## src/rtl/rs_syndrome_calc.sv

```systemverilog
// Streaming Reed-Solomon syndrome calculator over GF(2^M): Horner evaluation of
// S_j = r(alpha^j), j = 1..2T, one received symbol per cycle, highest degree first.
module rs_syndrome_calc #(
  parameter int           M         = 3,
  parameter int           T         = 2,
  parameter logic [M:0]   PRIM_POLY = 4'b1011
) (
  input  logic             clk,
  input  logic             reset,
  input  logic             enable,
  input  logic             in_valid,
  output logic             in_ready,
  input  logic [M-1:0]     in_symbol,
  output logic             syn_valid,
  input  logic             syn_ready,
  output logic [2*T*M-1:0] syndromes,
  output logic             error_flag
);

  localparam int N  = (1 << M) - 1;
  localparam int CW = $clog2(N);
  localparam int NS = 2 * T;

  // Handshakes: a transfer completes on a rising clk edge where valid and ready
  // are both high; enable=0 or reset=1 blocks every transfer.

  function automatic logic [M-1:0] xtime(input logic [M-1:0] a);
    return {a[M-2:0], 1'b0} ^ (a[M-1] ? PRIM_POLY[M-1:0] : '0);
  endfunction

  // Carry-less shift-and-add multiply, reduced modulo PRIM_POLY at every shift.
  function automatic logic [M-1:0] gf_mul(input logic [M-1:0] a, input logic [M-1:0] b);
    logic [M-1:0] p;
    logic [M-1:0] x;
    p = '0;
    x = a;
    for (int i = 0; i < M; i++) begin
      if (b[i]) p = p ^ x;
      x = xtime(x);
    end
    return p;
  endfunction

  function automatic logic [M-1:0] alpha_pow(input int e);
    logic [M-1:0] v;
    v    = '0;
    v[0] = 1'b1;
    for (int i = 0; i < e; i++) v = xtime(v);
    return v;
  endfunction

  typedef enum logic {ACCUM = 1'b0, HOLD = 1'b1} state_t;

  state_t          state;
  state_t          state_next;
  logic [CW-1:0]   count;
  logic            accept;
  logic            first;
  logic            last;

  assign in_ready   = enable && (state == ACCUM) && !reset;
  assign accept     = in_ready && in_valid;
  assign first      = (count == '0);
  assign last       = (count == CW'(N - 1));
  assign syn_valid  = (state == HOLD);
  assign error_flag = syn_valid && (syndromes != '0);

  always_ff @(posedge clk) begin
    if (reset) state <= ACCUM;
    else       state <= state_next;
  end

  always_comb begin
    state_next = state;
    case (state)
      ACCUM:   if (accept && last) state_next = HOLD;
      HOLD:    if (enable && syn_ready) state_next = ACCUM;
      default: state_next = ACCUM;
    endcase
  end

  always_ff @(posedge clk) begin
    if (reset)       count <= '0;
    else if (accept) count <= last ? '0 : count + 1'b1;
  end

  // The first symbol of a codeword overwrites stale results, so no clear cycle.
  for (genvar g = 0; g < NS; g++) begin : g_acc
    localparam logic [M-1:0] ALPHA_J = alpha_pow(g + 1);
    logic [M-1:0] acc;

    always_ff @(posedge clk) begin
      if (reset)       acc <= '0;
      else if (accept) acc <= first ? in_symbol : (gf_mul(acc, ALPHA_J) ^ in_symbol);
    end

    assign syndromes[M*g +: M] = acc;
  end

endmodule

```

## config.mk

```make
export PLATFORM = asap7
export DESIGN_NAME = rs_syndrome_calc
export DESIGN_NICKNAME = d
export VERILOG_FILES = /design/src/rtl/rs_syndrome_calc.sv
export SDC_FILE = /design/constraint.sdc
export NUM_CORES = 1
export LEC_CHECK = 0
export BUFFER_PORTS_ARGS = -buffer_cell BUFx3_ASAP7_75t_R
export CAP_MARGIN = 0
export CORE_ASPECT_RATIO = 1.5
export CORE_MARGIN = 1
export CORE_UTILIZATION = 43
export CORNER = BC
export DETAILED_ROUTE_END_ITERATION = 8
export PLACE_DENSITY = 0.66
export SKIP_CTS_REPAIR_TIMING = 1
export SYNTH_ARGS = -nofsm -noshare
export SYNTH_HDL_FRONTEND = slang
export SYNTH_SLANG_ARGS = --single-unit
```

## constraint.sdc

```tcl
# times in ps, capacitances in fF
create_clock -name clk -period 590 [get_ports clk]
set_input_delay 177 -clock clk [delete_from_list [all_inputs] [get_ports clk]]
set_output_delay 177 -clock clk [all_outputs]
set_load 2 [all_outputs]
```

==> impl_metrics.py, run 1 <==
metrics = {
    "clocking": {
        "cts_sinks": 16,
        "clk_latency_ps": 33,
        "cts_buffers": 3,
        "ctsRootBufferMaster": "BUFx2",
        "tritoncts": "done",
        "cts.path.max_buffers": 2,
        "cts.clk_slew.worst_paths_ps": 22,
        "h-tree-depth": 1,
    },
    "yosys": {
        "synthTopCellsByCount": "18 x INVx1, 16 x DFFHQNx1, 11 x AO32x1, 9 x AND2x2, 9 x XNOR2x2",
        "synth_xor_area_share_pct": 15.87,
        "yosys_warnings": 1,
        "synth_most_common_cell": "INVx1",
        "synthesis.nets": 137,
        "yosys.area_share.simple_pct": 24.53,
        "synth_area_leaders": "DFFHQNx1 29%, XNOR2x2 8.9%, AO32x1 7.9%",
        "synth.top_cell.area_share_pct": 28.85,
        "yosysTopAreaCell": "DFFHQNx1",
        "synth.ff_latch_count": 16,
        "synthCells": 129,
        "synth_compound_area_share_pct": 20.56,
        "ys_async_sr_fraction_pct": 0,
        "synth_area_um2": 16.17,
        "synthAdderAreaFrac_pct": 0,
        "ys_seq_area_share_pct": 28.85,
        "synth_comb_area_leader": "simple AND/OR/NAND/NOR gates",
        "synth_flop_cell": "DFFHQNx1",
        "syn_avg_cell_area_um2": 0.1253,
        "synth_cell_type_count": 23,
    },
    "place": {
        "dpl_cell_area_um2": 18.91,
        "port_buffers": 22,
        "dp_hpwl_um": 249.3,
        "gp_congestion": 0.4861,
        "post-place-ws_ps": 171.0,
    },
    "drt": {
        "first_pass_iters": 2,
        "wl_m4_um": 17,
        "drcViolationCount": 0,
        "drtIter0Drc": 22,
        "wl_per_cell_um": 1.525,
        "vias": 1180,
        "wl_m2_um": 113,
        "dr_wl_m3_um": 161,
        "drtAntennaViolNets": 0,
        "wl_um": 308,
        "vias_per_cell": 5.842,
    },
    "hold_path": {
        "whs_endpoint": "g_acc[1].acc[0]$_SDFFE_PP0P_",
        "hp-start": "g_acc[1].acc[0]$_SDFFE_PP0P_",
        "hold_path_class": "reg -> reg",
        "min_path_cells": 2,
    },
    "worst_setup_path": {
        "crit_chain": "BUFx3, NAND2x1, NOR2x1, BUFx3",
        "worstSetupEndpointType": "output pin",
        "cp_slowest_stage_delay_ps": 19,
        "slowest_stage": "BUFx3",
        "crit_cells": 4,
        "critPathArrivalTime_ps": 242,
        "regToRegSetupSlack_ps": 418,
        "path_max_fanout": 6,
        "r2r_cells": 4,
        "critical-path-top-delay-family": "simple AND/OR/NAND/NOR gates",
        "r2r-start": "count[1]$_SDFFE_PP0P_",
        "cpMostUsedCell": "BUFx3",
        "r2r_end": "g_acc[2].acc[1]$_SDFFE_PP0P_",
        "cp-start-kind": "input port",
        "crit_buf_inv": 2,
        "worstSetupPathType": "in -> out",
        "critical_path_required_ps": 413,
    },
    "sta": {
        "grt_setup_unrepaired": "false",
        "drv_slew": 0,
        "slew_headroom_pct": 78.33,
        "fin_ws_ps": 170.7,
        "final-setup-viol-count": 0,
        "max_freq_mhz": 2385,
        "skew_ps": 2.665,
        "timing.setup.tns_ps": 0,
        "worst_pin_slew_ps": 69.34,
        "period_share_pct": 71.06,
        "hold_viol": 0,
        "period_minus_slack_ps": 419.3,
        "timing.hold.ws_ps": 56.98,
    },
    "layout": {
        "drive_gt1_share_pct": 39.86,
        "area_growth_pct": 19.03,
        "design_area_um2": 19.25,
        "nets": 157,
        "fin_util_pct": 53.14,
        "n_antenna_cell": 0,
    },
    "floorplanning": {
        "die_h_um": 9.509,
        "die_x_um": 7.006,
        "start_util_pct": 44.64,
        "rows": 27,
        "pin_count": 23,
        "core-area_um2": 36.22,
        "die_area_um2": 66.62,
    },
    "grt": {
        "grt_max_degree": 13,
        "grt_pass1_wl_um": 516,
        "overflow": 0,
        "grt_use_total_pct": 5.988,
        "first_global_vias": 1172,
    },
    "power_and_ir_drop": {
        "powerDensity_nw_per_um2": 5211,
        "vdd_drop_max_mv": 1.958,
        "power_leakage_nw": 12.20,
    },
    "job": {
        "cap_viol_max_count": 0,
    },
    "run_status": {
        "status": "finished, final reports clean",
    },
}
==> worst min-delay path: stages (launching register included) <==
cell	delay, ps
DFFHQNx1	47
NOR2x1	9
AO21x1	14
==> registers in the layout (all words and copies together) (netlist names) <==
name	count
g_acc.acc	12
syn_valid	1
count	3
==> cell usage in the layout (no fill, tap or decap), drive strengths merged <==
cell type   n
OA21        4
AND2        9
OR3         7
AND4        4
NOR2        6
NAND3       1
INV        19
XNOR2       9
XOR2        7
AO32       11
AOI221      1
DFFHQN     16
NAND2       5
OAI21       2
AO21        7
AOI21       5
BUF        26
AND3        6
AND5        3
==> cells by family (layout without fill, tap and decap cells) <==
logic type             Yosys count  in the layout
XOR/XNOR                        16             16
AO/OA/AOI/OAI                   30             30
flip-flops                      16             16
AND/OR/NAND/NOR                 41             41
buffers and inverters           26             45
==> per-layer routing <==
| layer | track usage (%) | share of wire (%) |
|---|---|---|
| M7 | 0 | 0 |
| M6 | 0 | 0 |
| M5 | 2.405 | 4.9 |
| M4 | 1.303 | 5.5 |
| M3 | 13.11 | 52 |
| M2 | 11.99 | 37 |
==> area by class of cell <==
class | count | area, um2
clock buffer | 4 | 0.3353
fill | 214 | 16.97
inverter | 19 | 0.8894
multi-input combinational | 87 | 9.856
sequential | 16 | 4.666
tap | 54 | 1.575
timing repair buffer | 22 | 1.925
==> worst max path at each step <==
stage / startpoint / endpoint / slack, ps
floorplan: reset / in_ready / 204
global placement: enable / in_ready / 172
detailed placement: enable / in_ready / 171
CTS: enable / in_ready / 171
global route: enable / in_ready / 167
finish: enable / in_ready / 171
==> per-stage QoR <==
step	instances	power, mW
after floorplan	129	0.07100
after global placement	198	0.07689
after detailed placement	198	0.07716
after CTS	202	0.1009
after global routing	202	0.1032
final	202	0.1003
==> power breakdown <==
part | total, mW | internal [mW] | switching (mW)
combinational | 0.0280 | 0.0160 | 0.0120
clock | 0.0250 | 0.0110 | 0.0140
sequential | 0.0473 | 0.0437 | 0.00363
Power figures use the tool's default switching activity.
==> inputs of run 2 (changes only) <==
- clock period: 590 -> 430 ps (I/O delays scaled with it)
==> run 2 against run 1 <==
Final area is 0.61% lower. Sequential cell count is the same. Combinational power is 38% higher. Sequential power increased by 37%.
==> impl_metrics.py, run 2 (synthesis gave the netlist of run 1 again) <==
metrics = {
    "grt": {
        "grt_max_degree": 13,
        "grt_pass1_wl_um": 539,
        "grt_use_total_pct": 6.251,
        "overflow": 0,
        "first_global_vias": 1207,
    },
    "place": {
        "port_buffers": 22,
        "dp_hpwl_um": 251.7,
        "gp_congestion": 0.4906,
    },
    "worst_setup_path": {
        "r2r_cells": 4,
        "crit_chain": "AND4x1, AND5x1, AND5x1, NOR2x1, BUFx3",
        "cp_slowest_stage_delay_ps": 56,
        "r2r-start": "count[1]$_SDFFE_PP0P_",
        "critPathArrivalTime_ps": 200,
        "r2r_end": "g_acc[2].acc[1]$_SDFFE_PP0P_",
        "cpMostUsedCell": "AND5x1",
        "startpoint": "g_acc[0].acc[2]$_SDFFE_PP0P_",
        "worstSetupPathType": "reg -> out",
        "crit_buf_inv": 1,
        "critical-path-top-delay-family": "simple AND/OR/NAND/NOR gates",
        "cp-start-kind": "register",
        "regToRegSetupSlack_ps": 258,
        "path_max_fanout": 6,
        "slowest_stage": "DFFHQNx1",
        "worstSetupEndpointType": "output pin",
        "crit_cells": 5,
        "critical_path_required_ps": 301,
    },
    "sta": {
        "grt_setup_unrepaired": "false",
        "slew_headroom_pct": 77.62,
        "period_share_pct": 76.47,
        "final-setup-viol-count": 0,
        "max_freq_mhz": 3041,
        "drv_slew": 0,
        "hold_viol": 0,
        "period_minus_slack_ps": 328.8,
        "timing.setup.tns_ps": 0,
        "worst_pin_slew_ps": 71.61,
        "skew_ps": 2.096,
    },
    "drt": {
        "first_pass_iters": 3,
        "wl_per_cell_um": 1.562,
        "vias_per_cell": 5.886,
        "drcViolationCount": 0,
        "wl_um": 314,
        "drtIter0Drc": 29,
        "drtAntennaViolNets": 0,
        "vias": 1183,
    },
    "power_and_ir_drop": {
        "powerDensity_nw_per_um2": 6807,
        "power_uw": 130.2,
        "vdd_drop_max_mv": 1.812,
        "power_leakage_nw": 12.12,
    },
    "clocking": {
        "h-tree-depth": 1,
        "cts.path.max_buffers": 2,
        "tritoncts": "done",
        "clk_latency_ps": 32,
        "cts_buffers": 3,
        "ctsRootBufferMaster": "BUFx2",
        "cts_sinks": 16,
        "cts.clk_slew.worst_paths_ps": 20,
    },
    "layout": {
        "n_antenna_cell": 0,
        "regMostFlops": "g_acc.acc",
        "nets": 157,
        "fillCellCount": 229,
        "layout_common_cells": "22 x BUFx3, 18 x INVx1, 16 x DFFHQNx1",
        "area_growth_pct": 18.31,
        "largest_reg_flops": 12,
        "drive_gt1_share_pct": 39.46,
        "mostFrequentLayoutCell": "BUFx3",
    },
    "hold_path": {
        "min_path_cells": 2,
        "whs_endpoint": "g_acc[1].acc[0]$_SDFFE_PP0P_",
        "hold_path_class": "reg -> reg",
        "hp-start": "g_acc[1].acc[0]$_SDFFE_PP0P_",
    },
    "run_status": {
        "status": "finished, final reports clean",
    },
    "floorplanning": {
        "core-area_um2": 36.22,
        "die_x_um": 7.006,
        "pin_count": 23,
        "rows": 27,
        "die_h_um": 9.509,
        "die_area_um2": 66.62,
        "start_util_pct": 44.64,
    },
    "job": {
        "cap_viol_max_count": 0,
    },
}
run 2: metrics by stage:
step                worst slack, ps  hold WS, ps  util, %  area, um2  instances
floorplan                     140.1        52.43        -      16.17        129
global placement              108.2        57.34    52.21      18.91        198
detailed placement            106.2        57.44    52.21      18.91        198
CTS                           100.6        57.89    52.82      19.13        201
global route                  97.15        59.94    52.82      19.13        201
finish                        101.2        57.38    52.82      19.13        201
run 2: worst reg2reg max path, delay by kind of cell (launching register included):
kind               cells  stage delay [ps]
AOI/OAI and AO/OA      1               21
and+or+nand+nor        3               86
DFF                    1               59
run 2: how the worst max path moves through the flow:
stage	slack (ps)	endpoint
final	101	error_flag
after global routing	97	error_flag
after global placement	108	in_ready
after CTS	101	error_flag
after detailed placement	106	in_ready
after floorplan	140	in_ready
run 2: area by class of cell:
class,count,area [um2],area share (%)
Timing Repair Buffer,22,1.925,10.06
Inverter,19,0.8894,4.649
Tap cell,54,1.575,8.232
Clock buffer,3,0.2187,1.143
Sequential cell,16,4.666,24.39
Multi-Input combinational cell,87,9.856,51.52
run 2: layer usage:
metal,vias to the layer above,wire [um],GRT usage (%)
M1,481,-,-
M2,627,114,12.35
M3,57,167,13.87
M4,18,18,1.427
M5,0,15,2.405
M6,0,0,0
M7,-,0,0
run 2: report_power, final:
part / switching, mW / internal, mW / total, mW
Clock: 0.0172 / 0.00954 / 0.0267
Combinational: 0.0166 / 0.0219 / 0.0385
Sequential: 0.00497 / 0.0600 / 0.0650
Total: 0.0387 / 0.0915 / 0.130
==> inputs of run 3 (changes only) <==
- ABC_AREA: unset -> 1
- PLACE_DENSITY: 0.66 -> 0.68
- clock period: 430 -> 285 ps (I/O delays scaled with it)
==> run 3 against run 2 <==
Clock-buffer cell count rose by 1. Global-route usage fell by 0.65 points. Sequential share of layout area fell by 1.2 points. Non-clock buffer count did not move. Die area rose by 3.9%. Synthesized cell count rose by 3.9%. Clock power rose by 90%. Critical path depth fell by 1. Synthesized area rose by 5.1%. Sequential power rose by 55%.
==> impl_metrics.py, run 3 <==
metrics = {
    "run_status": {
        "status": "finished, final reports clean",
    },
    "clocking": {
        "cts_buffers": 3,
        "cts_sinks": 16,
        "tritoncts": "done",
        "ctsRootBufferMaster": "BUFx2",
        "h-tree-depth": 1,
        "cts.clk_slew.worst_paths_ps": 22,
        "clk_latency_ps": 33,
        "cts.path.max_buffers": 2,
    },
    "worst_setup_path": {
        "r2r-start": "count[0]$_SDFFE_PP0P_",
        "r2r_end": "g_acc[2].acc[1]$_SDFFE_PP0P_",
        "regToRegSetupSlack_ps": 105,
        "r2r_cells": 5,
        "slowest_stage": "DFFHQNx1",
        "worstSetupEndpointType": "output pin",
        "cp_slowest_stage_delay_ps": 51,
        "crit_buf_inv": 2,
        "critPathArrivalTime_ps": 165,
        "path_max_fanout": 4,
        "crit_cells": 4,
        "critical_path_required_ps": 200,
        "critical-path-top-delay-family": "flip-flops",
        "worstSetupPathType": "reg -> out",
        "cp-start-kind": "register",
        "crit_chain": "INVx1, OR4x1, OA21x2, BUFx3",
    },
    "place": {
        "dp_hpwl_um": 239.5,
        "gp_congestion": 0.5045,
        "port_buffers": 22,
        "post-place-ws_ps": 42.63,
        "post-place-cells": 204,
    },
    "floorplanning": {
        "die_x_um": 7.133,
        "die_area_um2": 69.19,
        "start_util_pct": 44.30,
        "die_h_um": 9.700,
        "pin_count": 23,
        "rows": 28,
        "core-area_um2": 38.37,
    },
    "drt": {
        "vias_per_cell": 5.226,
        "wl_per_cell_um": 1.389,
        "drtIter0Drc": 7,
        "first_pass_iters": 2,
        "wl_um": 289,
        "drtAntennaViolNets": 0,
        "drcViolationCount": 0,
        "vias": 1087,
    },
    "job": {
        "cap_viol_max_count": 0,
    },
    "yosys": {
        "synth_cell_type_count": 25,
        "synth.ff_latch_count": 16,
        "syn_avg_cell_area_um2": 0.1269,
        "yosys_warnings": 1,
        "synth_most_common_cell": "INVx1",
        "synthCells": 134,
        "synth_area_leaders": "DFFHQNx1 27%, XOR2x2 16%, AOI21x1 12%",
        "synth_area_um2": 17.00,
        "synthTopCellsByCount": "19 x INVx1, 18 x AOI21x1, 17 x XOR2x2, 16 x DFFHQNx1, 14 x OA21x2",
        "synthesis.nets": 142,
        "yosysTopAreaCell": "DFFHQNx1",
        "ys_async_sr_fraction_pct": 0,
        "synth_flop_cell": "DFFHQNx1",
        "ys_seq_area_share_pct": 27.44,
        "synth.top_cell.area_share_pct": 27.44,
    },
    "sta": {
        "period_share_pct": 88.02,
        "slew_headroom_pct": 64.90,
        "timing.hold.ws_ps": 52.38,
        "hold_viol": 0,
        "timing.setup.tns_ps": 0,
        "period_minus_slack_ps": 250.8,
        "grt_setup_unrepaired": "false",
        "worst_pin_slew_ps": 112.3,
        "max_freq_mhz": 3987,
        "drv_slew": 0,
        "fin_ws_ps": 34.15,
        "final-setup-viol-count": 0,
        "skew_ps": 2.320,
    },
    "power_and_ir_drop": {
        "power_leakage_nw": 12.20,
        "powerDensity_nw_per_um2": 11380,
        "power_uw": 228.5,
        "vdd_drop_max_mv": 3.962,
    },
    "grt": {
        "overflow": 0,
        "grt_max_degree": 17,
        "first_global_vias": 1077,
        "grt_pass1_wl_um": 502,
        "grt_use_total_pct": 5.597,
    },
    "hold_path": {
        "hold_path_class": "reg -> reg",
        "hp-start": "count[2]$_SDFFE_PP0P_",
        "whs_endpoint": "count[1]$_SDFFE_PP0P_",
        "min_path_cells": 2,
    },
    "layout": {
        "mostFrequentLayoutCell": "BUFx3",
        "drive_gt1_share_pct": 43.42,
        "layout_common_cells": "22 x BUFx3, 19 x INVx1, 18 x AOI21x1",
        "area_growth_pct": 18.10,
        "n_antenna_cell": 0,
        "nets": 161,
        "regMostFlops": "g_acc.acc",
        "stdcell_count": 208,
        "largest_reg_flops": 12,
    },
}
[run 3: logic make-up after synthesis]
group,synth area share [%]
compound gates,23.84
simple gates,20.33
buf+inv,10.46
xor+xnor,17.92
flops,27.44
[run 3: worst max path at each step]
stage,from,end
after CTS,g_acc[3].acc[0]$_SDFFE_PP0P_,error_flag
after global routing,g_acc[3].acc[0]$_SDFFE_PP0P_,error_flag
final,g_acc[3].acc[0]$_SDFFE_PP0P_,error_flag
after global placement,reset,in_ready
after floorplan,g_acc[3].acc[0]$_SDFFE_PP0P_,error_flag
after detailed placement,reset,in_ready
[run 3: final cells by class]
cell class,instances,area (um2)
tap,56,1.633
clock buffer,4,0.3353
sequential,16,4.666
inverter,21,0.9623
timing repair buffer,22,1.925
multi-input combinational,89,10.56
fill,233,18.30
[run 3: per-stage QoR]
step | util (%) | area (um2)
2_1_floorplan | - | 17.00
3_3_place_gp | 51.44 | 19.74
3_5_place_dp | 51.44 | 19.74
4_1_cts | 52.32 | 20.08
5_1_grt | 52.32 | 20.08
6_report | 52.32 | 20.08
[run 3: report_power, final]
group | internal [mW] | total [mW] | switching (mW)
combinational | 0.0410 | 0.0770 | 0.0360
sequential | 0.0916 | 0.101 | 0.00924
clock | 0.0227 | 0.0507 | 0.0280
[run 3: per-layer routing]
layer	wire [um]	global-route usage, %	share of wire (%)
M3	150	11.73	52
M6	0	0	0
M2	109	11.68	38
M4	18	1.764	6.2
M7	0	0	0
M5	10	1.804	3.5
[run 3: worst register-to-register path: cells and delay by family, from the launching register on]
family	cells	stage delay [ps]
compound gates	2	34
flops	1	55
simple gates	3	83
